`config.mk`:
```
export PLATFORM = ihp-sg13g2
export DESIGN_NAME = dl_edge_encoder
export DESIGN_NICKNAME = d
export VERILOG_FILES = /design/src/rtl/dl_edge_encoder.sv
export SDC_FILE = /design/constraint.sdc
export NUM_CORES = 1
export LEC_CHECK = 0
export BUFFER_PORTS_ARGS = -buffer_cell sg13g2_buf_1
export CORE_UTILIZATION = 50
export DETAILED_ROUTE_END_ITERATION = 12
export PLACE_DENSITY = 0.7
export SLEW_MARGIN = 20
export SYNTH_ARGS = -nofsm -noshare
export SYNTH_HDL_FRONTEND = slang
export SYNTH_SLANG_ARGS = --single-unit
```
`constraint.sdc`:
```
create_clock -name i_clk -period 1.87 [get_ports i_clk]
set_input_delay 0.374 -clock i_clk [delete_from_list [all_inputs] [get_ports i_clk]]
set_output_delay 0.374 -clock i_clk [all_outputs]
set_load 0.01 [all_outputs]
```
`src/rtl/dl_edge_encoder.sv`:
```
// Delay-line capture encoder: scans one latched tap vector a bit per clock and
// reports the first 0/1 transition, the count of ones and any extra transitions.
module dl_edge_encoder #(
    parameter int p_dl_length = 64,
    parameter int p_dl_width  = $clog2(p_dl_length)
) (
    input  logic                   i_clk,
    input  logic                   i_rst,
    input  logic                   i_cap_valid,
    output logic                   o_cap_ready,
    input  logic [p_dl_length-1:0] i_cap_data,
    output logic                   o_res_valid,
    input  logic                   i_res_ready,
    output logic                   o_res_found,
    output logic [p_dl_width-1:0]  o_res_edge,
    output logic [p_dl_width:0]    o_res_ones,
    output logic [p_dl_width-1:0]  o_res_bubbles
);

    typedef enum logic [1:0] {
        ST_IDLE,
        ST_SCAN,
        ST_DONE
    } state_t;

    localparam logic [p_dl_width-1:0] idx_last = p_dl_width'(p_dl_length - 1);

    state_t                   state_reg,   state_next;
    logic [p_dl_length-1:0]   shadow_reg,  shadow_next;
    logic [p_dl_width-1:0]    idx_reg,     idx_next;
    logic                     found_reg,   found_next;
    logic [p_dl_width-1:0]    edge_reg,    edge_next;
    logic [p_dl_width:0]      ones_reg,    ones_next;
    logic [p_dl_width-1:0]    bubbles_reg, bubbles_next;

    // Per-tap transition flags against the previous tap; tap 0 has no predecessor.
    logic [p_dl_length-1:0]   trans_vec;
    logic                     cur_bit;
    logic                     cur_trans;

    assign trans_vec[0] = 1'b0;

    generate
        for (genvar gi = 1; gi < p_dl_length; gi++) begin : g_trans
            assign trans_vec[gi] = shadow_reg[gi] ^ shadow_reg[gi-1];
        end
    endgenerate

    assign cur_bit   = shadow_reg[idx_reg];
    assign cur_trans = trans_vec[idx_reg];

    always_ff @(posedge i_clk) begin
        if (i_rst) begin
            state_reg   <= ST_IDLE;
            shadow_reg  <= '0;
            idx_reg     <= '0;
            found_reg   <= 1'b0;
            edge_reg    <= '0;
            ones_reg    <= '0;
            bubbles_reg <= '0;
        end else begin
            state_reg   <= state_next;
            shadow_reg  <= shadow_next;
            idx_reg     <= idx_next;
            found_reg   <= found_next;
            edge_reg    <= edge_next;
            ones_reg    <= ones_next;
            bubbles_reg <= bubbles_next;
        end
    end

    always_comb begin
        state_next   = state_reg;
        shadow_next  = shadow_reg;
        idx_next     = idx_reg;
        found_next   = found_reg;
        edge_next    = edge_reg;
        ones_next    = ones_reg;
        bubbles_next = bubbles_reg;
        o_cap_ready  = 1'b0;
        o_res_valid  = 1'b0;

        case (state_reg)
            ST_IDLE: begin
                o_cap_ready = ~i_rst;
                if (i_cap_valid && !i_rst) begin
                    shadow_next  = i_cap_data;
                    found_next   = 1'b0;
                    edge_next    = '0;
                    ones_next    = '0;
                    bubbles_next = '0;
                    idx_next     = '0;
                    state_next   = ST_SCAN;
                end
            end

            ST_SCAN: begin
                ones_next = ones_reg + (p_dl_width + 1)'(cur_bit);
                if (cur_trans) begin
                    if (!found_reg) begin
                        found_next = 1'b1;
                        edge_next  = idx_reg;
                    end else begin
                        bubbles_next = bubbles_reg + p_dl_width'(1);
                    end
                end
                if (idx_reg == idx_last) begin
                    state_next = ST_DONE;
                end else begin
                    idx_next = idx_reg + p_dl_width'(1);
                end
            end

            ST_DONE: begin
                o_res_valid = 1'b1;
                if (i_res_ready) begin
                    state_next = ST_IDLE;
                end
            end

            default: begin
                state_next = ST_IDLE;
            end
        endcase
    end

    assign o_res_found   = found_reg;
    assign o_res_edge    = edge_reg;
    assign o_res_ones    = ones_reg;
    assign o_res_bubbles = bubbles_reg;

endmodule

```
==> results.sh, run 1 <==
export IMPL_diodes=0
export IMPL_layout_common_cells="buf_1 (140), dfrbpq_1 (92), tiehi (92), nand2_1 (82), nand2b_1 (80)"
export IMPL_r2r_cells=9
export IMPL_rows=38
export IMPL_clockRootBuffer="buf_8"
export IMPL_slew_viol_final=0
export IMPL_internal_power_mw=4.38
export IMPL_violations="fanout limit"
export IMPL_clock_skew_ns=0.00385
export IMPL_fanout_violations=1
export IMPL_rrSetupSlack_ns=0.10
export IMPL_grt_start_max_net_pins=17
export IMPL_avgSynthCellArea_um2=17.1
export IMPL_ir_drop_uv=9630
export IMPL_totalWireLength_um=20100
export IMPL_max_freq_ghz=0.566
export IMPL_io_pins=90
export IMPL_fin_nets=906
export IMPL_die_w_um=180
export IMPL_synthCells=616
export IMPL_yosysSeqAreaShare=0.428
export IMPL_rsz0062_at_grt="no"
export IMPL_relSlewSlack=0.868
export IMPL_largest_register_ffs=64
export IMPL_place_congestion=0.499
export IMPL_cts_sinks=92
export IMPL_leakage_nw=572
export IMPL_tns_ns=0
export IMPL_critPathCaptureType="register"
export IMPL_start_kind="register"
export IMPL_hp_start="i_cap_data[33]"
export IMPL_hold_slack_ns=0.232
export IMPL_finalCriticalPeriod_ns=1.77
export IMPL_insertion_delay_ns=0.29
export IMPL_grt_pass1_wl_um=32600
export IMPL_cts_buffer_depth=2
export IMPL_r2r_start="idx_reg[0]$_SDFFE_PP0P_"
export IMPL_synth_top_cells_by_area="dfrbpq_1 (43%), mux2_1 (9.7%), mux4_1 (8.7%)"
export IMPL_drc=0
export IMPL_status="finished, violations left"
export IMPL_die_area_mm2=0.0324
export IMPL_cts_buffers=17
export IMPL_hold_depth=3
export IMPL_finalHoldViolations=0
export IMPL_grt_overflow=0
export IMPL_period_share=0.945
export IMPL_vias=4805
export IMPL_switchingPower_uw=913
export IMPL_yosysTopAreaCell="dfrbpq_1"
export IMPL_cts_tree="done"
export IMPL_initial_core_util=0.507
export IMPL_powerDensity_mw_per_mm2=415
export IMPL_maxCapViolations=0
export IMPL_area_growth_pct=21.2
export IMPL_cp_data_required_time_ns=2.04
export IMPL_hold_class="in2reg"
export IMPL_critPathArrivalTime_ns=1.94
export IMPL_drt_first_pass_iters=4
export IMPL_antenna_found_initial=0
export IMPL_drive_gt1_frac=0.0512
export IMPL_place_port_buffers=89
export IMPL_worst_pin_slew_ns=0.330
export IMPL_chipHeight_um=180
export IMPL_synth_seq_cells=92
export IMPL_cts_htree_levels=4
export IMPL_nWellTaps=0
export IMPL_path_max_fanout=8
export IMPL_grt_total_usage=0.0861
export IMPL_r2r_end="o_res_bubbles[3]$_SDFFE_PP0P_"
export IMPL_grt_pass1_vias=5021
export IMPL_crit_type="reg2reg"
export IMPL_final_setup_viol_count=0
export IMPL_whs_endpoint="shadow_reg[33]$_SDFFE_PP0P_"
export IMPL_share_seq_of_total_power=0.547
export IMPL_switching_share=0.172
export IMPL_cts_post_setup_buffers_inserted=0
export IMPL_layout_commonest_cell="buf_1"
export IMPL_combPwrFrac=0.096
export IMPL_detail_route_antenna_nets=0
export IMPL_via_per_inst=5.72
export IMPL_wire_per_inst_um=23.9
export IMPL_netlist_area_leader_share=0.428
export IMPL_netlist_area_mm2=0.0105
export IMPL_core_mm2=0.0208
export IMPL_p_clk_frac=0.357
export IMPL_dp_hpwl_um=15900
export IMPL_yosysUniqueCellTypes=32
export IMPL_drt_iter0_drc=255
export IMPL_yosysWarningCount=1
export IMPL_synth_flop_cell="dfrbpq_1"
export IMPL_clk_pin_slew_ns=0.03
-- worst max-delay path, stage by stage (launching register included) --
cell	delay [ns]
dfrbpq_1	0.22
buf_2	0.16
buf_2	0.14
mux2_1	0.18
xnor2_1	0.10
mux2_1	0.12
a21o_1	0.14
or4_1	0.30
a21oi_2	0.12
mux2_1	0.18
-- per-stage QoR --
| stage | cell area, µm² | power [mW] | worst slack (ns) | instances | util |
|---|---|---|---|---|---|
| floorplan | 11200 | 3.28 | 0.319 | 707 | - |
| global placement | 12000 | 3.40 | 0.141 | 819 | 0.577 |
| detailed placement | 12000 | 3.42 | 0.0721 | 819 | 0.577 |
| CTS | 12700 | 5.33 | 0.0151 | 840 | 0.614 |
| global route | 12800 | 5.47 | 0.0123 | 840 | 0.615 |
| finish | 12800 | 5.29 | 0.102 | 840 | 0.615 |
-- how the worst max path moves through the flow --
| stage | start | to | slack, ns | cells after the start |
|---|---|---|---|---|
| after global routing | idx_reg[0]$_SDFFE_PP0P_ | o_res_bubbles[3]$_SDFFE_PP0P_ | 0.01 | 10 |
| after detailed placement | idx_reg[0]$_SDFFE_PP0P_ | o_res_bubbles[3]$_SDFFE_PP0P_ | 0.07 | 9 |
| final | idx_reg[0]$_SDFFE_PP0P_ | o_res_bubbles[3]$_SDFFE_PP0P_ | 0.10 | 9 |
| after global placement | idx_reg[0]$_SDFFE_PP0P_ | o_res_bubbles[5]$_SDFFE_PP0P_ | 0.14 | 9 |
| after CTS | idx_reg[0]$_SDFFE_PP0P_ | o_res_bubbles[3]$_SDFFE_PP0P_ | 0.02 | 9 |
| after floorplan | idx_reg[0]$_SDFFE_PP0P_ | o_res_edge[4]$_SDFFE_PP0P_ | 0.32 | 10 |
-- Yosys cell counts, types with 3 or more instances --
cell type and n:
nor2b_1 8, nand3_1 11, xnor2_1 15, buf_8 3, o21ai_1 74, and2_1 15
nor3_1 9, nand2_1 82, mux2_1 56, dfrbpq_1 92, inv_1 7, buf_4 8
a221oi_1 3, nand4_1 3, nand2b_1 80, or2_1 7, buf_2 6, nor2_1 33
nand3b_1 3, buf_1 32, a21o_1 3, a21oi_1 23, mux4_1 24, xor2_1 7
-- cell families after synthesis --
| group | after synthesis | share of synthesized area |
|---|---|---|
| compound gates | 105 | 0.0934 |
| xor+xnor | 22 | 0.0303 |
| buf+inv | 58 | 0.0572 |
| flops | 92 | 0.428 |
| mux | 80 | 0.183 |
| other cells | 1 | 0.000689 |
| simple gates | 258 | 0.207 |
-- cell type report --
cell class	count	area, µm²
clock buffer	17	749
sequential	92	4510
timing repair buffer	163	1360
tie	92	668
inverter	7	38.1
fill	1071	8000
clock inverter	4	21.8
multi-input combinational	465	5420
-- timing repair --
item | in CTS | in global routing
hold buffers | 0 | 0
gates resized for setup | 0 | 4
setup endpoints to repair | 0 | 8
-- power groups by stage --
stage | Clock (mW) | Combinational [mW] | Sequential, mW
after detailed placement | 0 | 0.500 | 2.92
after global routing | 2.00 | 0.559 | 2.91
after CTS | 1.93 | 0.503 | 2.90
final | 1.89 | 0.507 | 2.90
after floorplan | 0 | 0.396 | 2.88
after global placement | 0 | 0.486 | 2.91
-- routing by layer --
| layer | vias to the layer above | wire length, µm | GRT usage |
|---|---|---|---|
| Metal5 | - | 77 | 0 |
| Metal1 | 2563 | - | - |
| Metal4 | 7 | 749 | 0.00370 |
| Metal3 | 93 | 8280 | 0.124 |
| Metal2 | 2142 | 11000 | 0.229 |
Note: power is estimated with default switching activity, not from simulation.
==> run 2: changes to the inputs <==
--- a/config.mk
+++ b/config.mk
@@ -6,4 +6,5 @@
 export NUM_CORES = 1
 export LEC_CHECK = 0
+export ABC_AREA = 1
 export BUFFER_PORTS_ARGS = -buffer_cell sg13g2_buf_1
 export CORE_UTILIZATION = 50
==> constraint.sdc (replaced) <==
create_clock -name i_clk -period 1.87 [get_ports i_clk]
set_input_delay 0.0935 -clock i_clk [delete_from_list [all_inputs] [get_ports i_clk]]
set_output_delay 0.0935 -clock i_clk [all_outputs]
set_load 0.01 [all_outputs]
==> run 2 against run 1 <==
Net effect: the run still ends with fanout limit unresolved; non-clock buffer count is 64 higher; first-iteration DRC count grew 17%; sequential power is 2% higher; global-route usage is 1.4 points higher; core utilization rose by 5.4 points; critical path depth increased by 7; synthesized area is 2.2% lower; clock-buffer cell count did not move; design area increased by 4.9%; power rose by 8.5%; critical endpoint is now o_res_edge[1]$_SDFFE_PP0P_; highest routed layer is now Metal4.
==> results.sh, run 2 <==
export IMPL_cts_buffer_depth=2
export IMPL_insertion_delay_ns=0.30
export IMPL_finalCriticalPeriod_ns=1.76
export IMPL_diodes=0
export IMPL_internal_power_mw=4.52
export IMPL_place_ws_ns=0.0656
export IMPL_combPwrFrac=0.154
export IMPL_ys_top_cells_by_count="nand2_1 (148), o21ai_1 (121), inv_1 (93), dfrbpq_1 (92), nand3_1 (92)"
export IMPL_slew_viol_final=0
export IMPL_yosysWarningCount=1
export IMPL_area_growth_pct=30.1
export IMPL_wire_per_inst_um=21.9
export IMPL_drc=0
export IMPL_yosysSeqAreaShare=0.438
export IMPL_totalWireLength_um=23000
export IMPL_vias=5774
export IMPL_via_per_inst=5.50
export IMPL_clock_skew_ns=0.0110
export IMPL_status="finished, violations left"
export IMPL_maxCapViolations=0
export IMPL_cp_data_required_time_ns=2.05
export IMPL_path_max_fanout=8
export IMPL_finalHoldViolations=0
export IMPL_cts_tree="done"
export IMPL_cts_sinks=92
export IMPL_period_share=0.944
export IMPL_rsz0062_at_grt="no"
export IMPL_netlist_area_leader_share=0.438
export IMPL_wl_metal3_um=9530
export IMPL_drt_iter0_drc=298
export IMPL_switching_share=0.213
export IMPL_synth_flop_cell="dfrbpq_1"
export IMPL_initial_core_util=0.514
export IMPL_leakage_nw=499
export IMPL_synth_most_common_cell="nand2_1"
export IMPL_max_freq_ghz=0.567
export IMPL_final_setup_viol_count=0
export IMPL_critPathCaptureType="register"
export IMPL_clk_pin_slew_ns=0.03
export IMPL_detail_route_antenna_nets=0
export IMPL_violations="fanout limit"
export IMPL_layout_commonest_cell="nand2_1"
export IMPL_rows=37
export IMPL_critPathArrivalTime_ns=1.94
export IMPL_core_mm2=0.0200
export IMPL_netlist_area_mm2=0.0103
export IMPL_avgSynthCellArea_um2=13.7
export IMPL_hold_class="in2reg"
export IMPL_grt_start_max_net_pins=17
export IMPL_tns_ns=0
export IMPL_switchingPower_mw=1.22
export IMPL_fin_nets=1116
export IMPL_clockRootBuffer="buf_8"
export IMPL_wl_metal4_um=699
export IMPL_cts_htree_levels=4
export IMPL_drt_first_pass_iters=4
export IMPL_start_kind="register"
export IMPL_synth_seq_cells=92
export IMPL_die_area_mm2=0.0318
export IMPL_hold_depth=3
export IMPL_synth_top_cells_by_area="dfrbpq_1 (44%), o21ai_1 (11%), nand2_1 (10%)"
export IMPL_wl_metal2_um=12700
export IMPL_grt_overflow=0
export IMPL_chipHeight_um=178
export IMPL_relSlewSlack=0.900
export IMPL_die_w_um=178
export IMPL_worst_pin_slew_ns=0.251
export IMPL_dp_hpwl_um=17300
export IMPL_fin_ws_ns=0.105
export IMPL_ir_drop_uv=6310
export IMPL_drive_gt1_frac=0.0667
export IMPL_yosysUniqueCellTypes=30
export IMPL_place_congestion=0.509
export IMPL_powerDensity_mw_per_mm2=429
export IMPL_r2r_cells=16
export IMPL_antenna_found_initial=0
export IMPL_place_port_buffers=89
export IMPL_grt_pass1_vias=5801
export IMPL_p_clk_frac=0.331
export IMPL_io_pins=90
export IMPL_grt_pass1_wl_um=36800
export IMPL_nWellTaps=0
export IMPL_largest_register_ffs=64
export IMPL_crit_type="reg2reg"
export IMPL_cts_buffers=17
export IMPL_share_seq_of_total_power=0.515
export IMPL_fanout_violations=1
export IMPL_synthCells=753
export IMPL_grt_total_usage=0.100
export IMPL_yosysTopAreaCell="dfrbpq_1"
export IMPL_layout_common_cells="nand2_1 (147), buf_1 (143), o21ai_1 (121), inv_1 (97)"
run 2: changes by cell type after synthesis, sizes merged, moves of 43 or more:
cell    change
inv        +90
nand2      +88
nand3      +81
nand2b     -73
mux2       -56
o21ai      +47
a21oi      +43
run 2: layout make-up:
cell class	count	area [µm²]
fillers	1005	6620
multi-input cells	521	4530
flip-flops and latches	92	4510
repair buffers	227	2350
clock buffers	17	749
tie cells	92	668
inverters	97	561
clock inverters	4	21.8
run 2: repair_timing:
action / CTS / global route
hold buffers: 64 / 1
setup buffers: 0 / 4
resized for setup: 0 / 8
endpoints found under the setup margin: 0 / 18
hold endpoints to repair: 64 / 2
run 2: cell families (layout without fill, tap and decap cells):
family	Yosys count	count (layout)	share of synthesized area
DFF	92	92	0.438
and+or+nand+nor	328	328	0.266
other	1	92	0.000705
AOI/OAI and AO/OA	189	189	0.167
buffers and inverters	139	345	0.123
xor gates and xnor gates	4	4	0.00564
run 2: worst max-delay path, cell delays in order, from the launching register on:
cell      delay [ns]
dfrbpq_1        0.20
buf_8           0.11
buf_2           0.14
nand2_1         0.10
inv_1           0.05
a21oi_2         0.04
o21ai_1         0.12
nand3_1         0.12
nand3_1         0.06
nand3_1         0.10
nand3_1         0.07
buf_4           0.11
nand2_2         0.09
nand3b_1        0.07
buf_4           0.13
nand2_1         0.06
a21oi_1         0.07
run 2: through the flow:
| step | hold WS, ns | utilization | power, mW | cells | area [µm²] |
|---|---|---|---|---|---|
| floorplan | 0.193 | - | 3.62 | 844 | 11000 |
| global placement | 0.257 | 0.574 | 3.72 | 960 | 11500 |
| detailed placement | 0.259 | 0.574 | 3.74 | 960 | 11500 |
| CTS | 0.00318 | 0.664 | 5.74 | 1045 | 13300 |
| global route | 0.0158 | 0.669 | 5.97 | 1050 | 13400 |
| finish | 0.0124 | 0.669 | 5.74 | 1050 | 13400 |
run 2: final timing paths:
path	from	end	slack, ns
hold / removal	i_cap_data[23]	shadow_reg[23]$_SDFFE_PP0P_	0.01
hold reg to reg	o_res_edge[3]$_SDFFE_PP0P_	o_res_edge[3]$_SDFFE_PP0P_	0.30
setup / recovery	idx_reg[0]$_SDFFE_PP0P_	o_res_edge[1]$_SDFFE_PP0P_	0.11
setup reg to reg	idx_reg[0]$_SDFFE_PP0P_	o_res_edge[1]$_SDFFE_PP0P_	0.11
run 2: routing by layer:
layer / vias to the layer above / share of wire / global-route usage
Metal1: 3038 / - / -
Metal2: 2599 / 0.55 / 0.263
Metal3: 137 / 0.42 / 0.150
Metal4: 0 / 0.030 / 0.000710
Metal5: - / 0 / 0
run 2: power groups by stage:
| stage | clock network [mW] | logic (mW) | registers [mW] |
|---|---|---|---|
| floorplan | 0 | 0.669 | 2.95 |
| detailed placement | 0 | 0.763 | 2.98 |
| finish | 1.90 | 0.884 | 2.96 |
| global route | 2.01 | 0.983 | 2.97 |
| global placement | 0 | 0.742 | 2.97 |
| CTS | 1.93 | 0.850 | 2.96 |
==> run 3: changes to the inputs <==
- CORE_ASPECT_RATIO: unset -> 1.5
- SLEW_MARGIN: 20 -> unset
==> run 3 against run 2 <==
Net effect: routed wire length fell by 3.4%; critical path type unchanged; die area rose by 0.65%; cell count rose by 1.2%; largest cell class unchanged; non-clock buffer count rose by 13; sequential share of layout area fell by 0.82 points; the flow still finishes with violations (fanout limit); first-iteration DRC count rose by 18%; hold slack improved by 0.0092 ns; global-route usage fell by 0.63 points; power rose by 1.5%; fmax barely moved; flip-flop and latch count did not move.
==> results.sh, run 3 (synthesized netlist as in run 2, its figures left out) <==
export IMPL_path_max_fanout=7
export IMPL_ir_drop_uv=9520
export IMPL_fin_ws_ns=0.105
export IMPL_place_port_buffers=89
export IMPL_cts_tree="done"
export IMPL_critPathCaptureType="register"
export IMPL_grt_total_usage=0.0941
export IMPL_violations="fanout limit"
export IMPL_path_depth=13
export IMPL_diodes=0
export IMPL_via_per_inst=5.39
export IMPL_wire_per_inst_um=20.9
export IMPL_cts_buffers=17
export IMPL_hold_slack_ns=0.0216
export IMPL_hold_depth=4
export IMPL_clockRootBuffer="buf_8"
export IMPL_leakage_nw=489
export IMPL_rows=46
export IMPL_grt_pass1_wl_um=34700
export IMPL_rsz0062_at_grt="no"
export IMPL_dp_hpwl_um=16600
export IMPL_status="finished, violations left"
export IMPL_core_mm2=0.0203
export IMPL_die_w_um=152
export IMPL_area_growth_pct=33.4
export IMPL_hold_class="in2reg"
export IMPL_drt_iter0_drc=351
export IMPL_place_congestion=0.508
export IMPL_clock_skew_ns=0.0107
export IMPL_place_inst=963
export IMPL_finalPower_mw=5.83
export IMPL_cts_buffer_depth=2
export IMPL_layout_commonest_cell="buf_1"
export IMPL_largest_register_ffs=64
export IMPL_finalHoldViolations=0
export IMPL_detail_route_antenna_nets=0
export IMPL_initial_core_util=0.507
export IMPL_place_ws_ns=0.0510
export IMPL_final_setup_viol_count=0
export IMPL_seq_area_mm2=0.00451
export IMPL_start_kind="register"
export IMPL_maxCapViolations=0
export IMPL_r2r_cells=13
export IMPL_vias=5728
export IMPL_multiInputGateArea_mm2=0.00456
export IMPL_critPathArrivalTime_ns=1.95
export IMPL_fanout_violations=1
export IMPL_cts_htree_levels=4
export IMPL_fin_nets=1129
export IMPL_cp_data_required_time_ns=2.06
export IMPL_powerDensity_mw_per_mm2=424
export IMPL_drc=0
export IMPL_max_freq_ghz=0.567
export IMPL_chipHeight_um=211
export IMPL_finalCriticalPeriod_ns=1.77
export IMPL_io_pins=90
export IMPL_grt_pass1_vias=5503
export IMPL_cp_slowest_stage_delay_ns=0.23
export IMPL_layout_common_cells="buf_1 (148), nand2_1 (139), o21ai_1 (121), inv_1 (97)"
export IMPL_cts_sinks=92
export IMPL_worst_path_max_delay_cell="nor4_2"
export IMPL_grt_overflow=0
export IMPL_antenna_found_initial=0
export IMPL_path_buf_inv=2
export IMPL_fill_cells=1063
export IMPL_cpLargestDelayFamily="simple AND/OR/NAND/NOR gates"
export IMPL_die_area_mm2=0.0321
export IMPL_metal3_usage=0.132
export IMPL_gr_usage_metal4=0.00199
export IMPL_crit_path_cell_trace="buf_8 > buf_1 > nand2_1 > nand3_1 > nand3_1 > nand3_1 > nand3_1 > nand3_1 > nand3_1 > nor4_2 > nand3_1 > nand2_1 > nor2b_2"
export IMPL_fin_cells=1063
export IMPL_clk_pin_slew_ns=0.03
export IMPL_crit_type="reg2reg"
export IMPL_top_usage_layer="Metal2"
export IMPL_cp_common_cell="nand3_1"
export IMPL_drive_gt1_frac=0.0847
export IMPL_grt_start_max_net_pins=17
export IMPL_totalWireLength_um=22200
export IMPL_relSlewSlack=0.907
export IMPL_insertion_delay_ns=0.31
export IMPL_tns_ns=0
export IMPL_worst_pin_slew_ns=0.233
export IMPL_metal2_usage=0.258
export IMPL_slew_viol_final=0
export IMPL_nWellTaps=0
export IMPL_drt_first_pass_iters=4
export IMPL_period_share=0.944
[run 3: layout make-up]
class | instances | share of cell area
multi-input combinational | 521 | 0.332
sequential | 92 | 0.329
timing repair buffer | 240 | 0.193
clock buffer | 17 | 0.0546
tie | 92 | 0.0486
inverter | 97 | 0.0420
clock inverter | 4 | 0.00159
[run 3: per-layer routing]
metal | vias up | wire (µm)
Metal1 | 3069 | -
Metal2 | 2475 | 12500
Metal3 | 182 | 8540
Metal4 | 2 | 1150
Metal5 | - | 22
[run 3: metrics by stage]
stage	area, µm²	util
after global placement	11500	0.565
after global routing	13700	0.677
after detailed placement	11500	0.565
final	13700	0.677
after CTS	13300	0.655
after floorplan	11000	-
[run 3: path summary, 6_finish.rpt]
kind / start / endpoint / slack, ns
hold reg to reg: shadow_reg[63]$_SDFFE_PP0P_ / shadow_reg[63]$_SDFFE_PP0P_ / 0.30
hold / removal: i_res_ready / state_reg[1]$_SDFFE_PP0P_ / 0.02
setup reg to reg: idx_reg[0]$_SDFFE_PP0P_ / o_res_ones[6]$_SDFFE_PP0P_ / 0.10
setup / recovery: idx_reg[0]$_SDFFE_PP0P_ / o_res_ones[6]$_SDFFE_PP0P_ / 0.10
[run 3: worst register-to-register path, delay by kind of cell (launching register included)]
kind | cells | stage delay, ns
buf+inv | 2 | 0.22
flops | 1 | 0.22
simple gates | 11 | 1.24
[run 3: where the power goes]
part	switching (mW)	internal, mW	total (mW)
clock	0.598	1.29	1.89
combinational	0.532	0.452	0.984
sequential	0.0866	2.87	2.96
total	1.22	4.61	5.83
[run 3: what timing repair did]
item                       CTS  global route
setup endpoints to repair    0            16
hold endpoints to repair    64             0
setup buffers                0            15
hold buffers                64             0
resized for setup            0            55
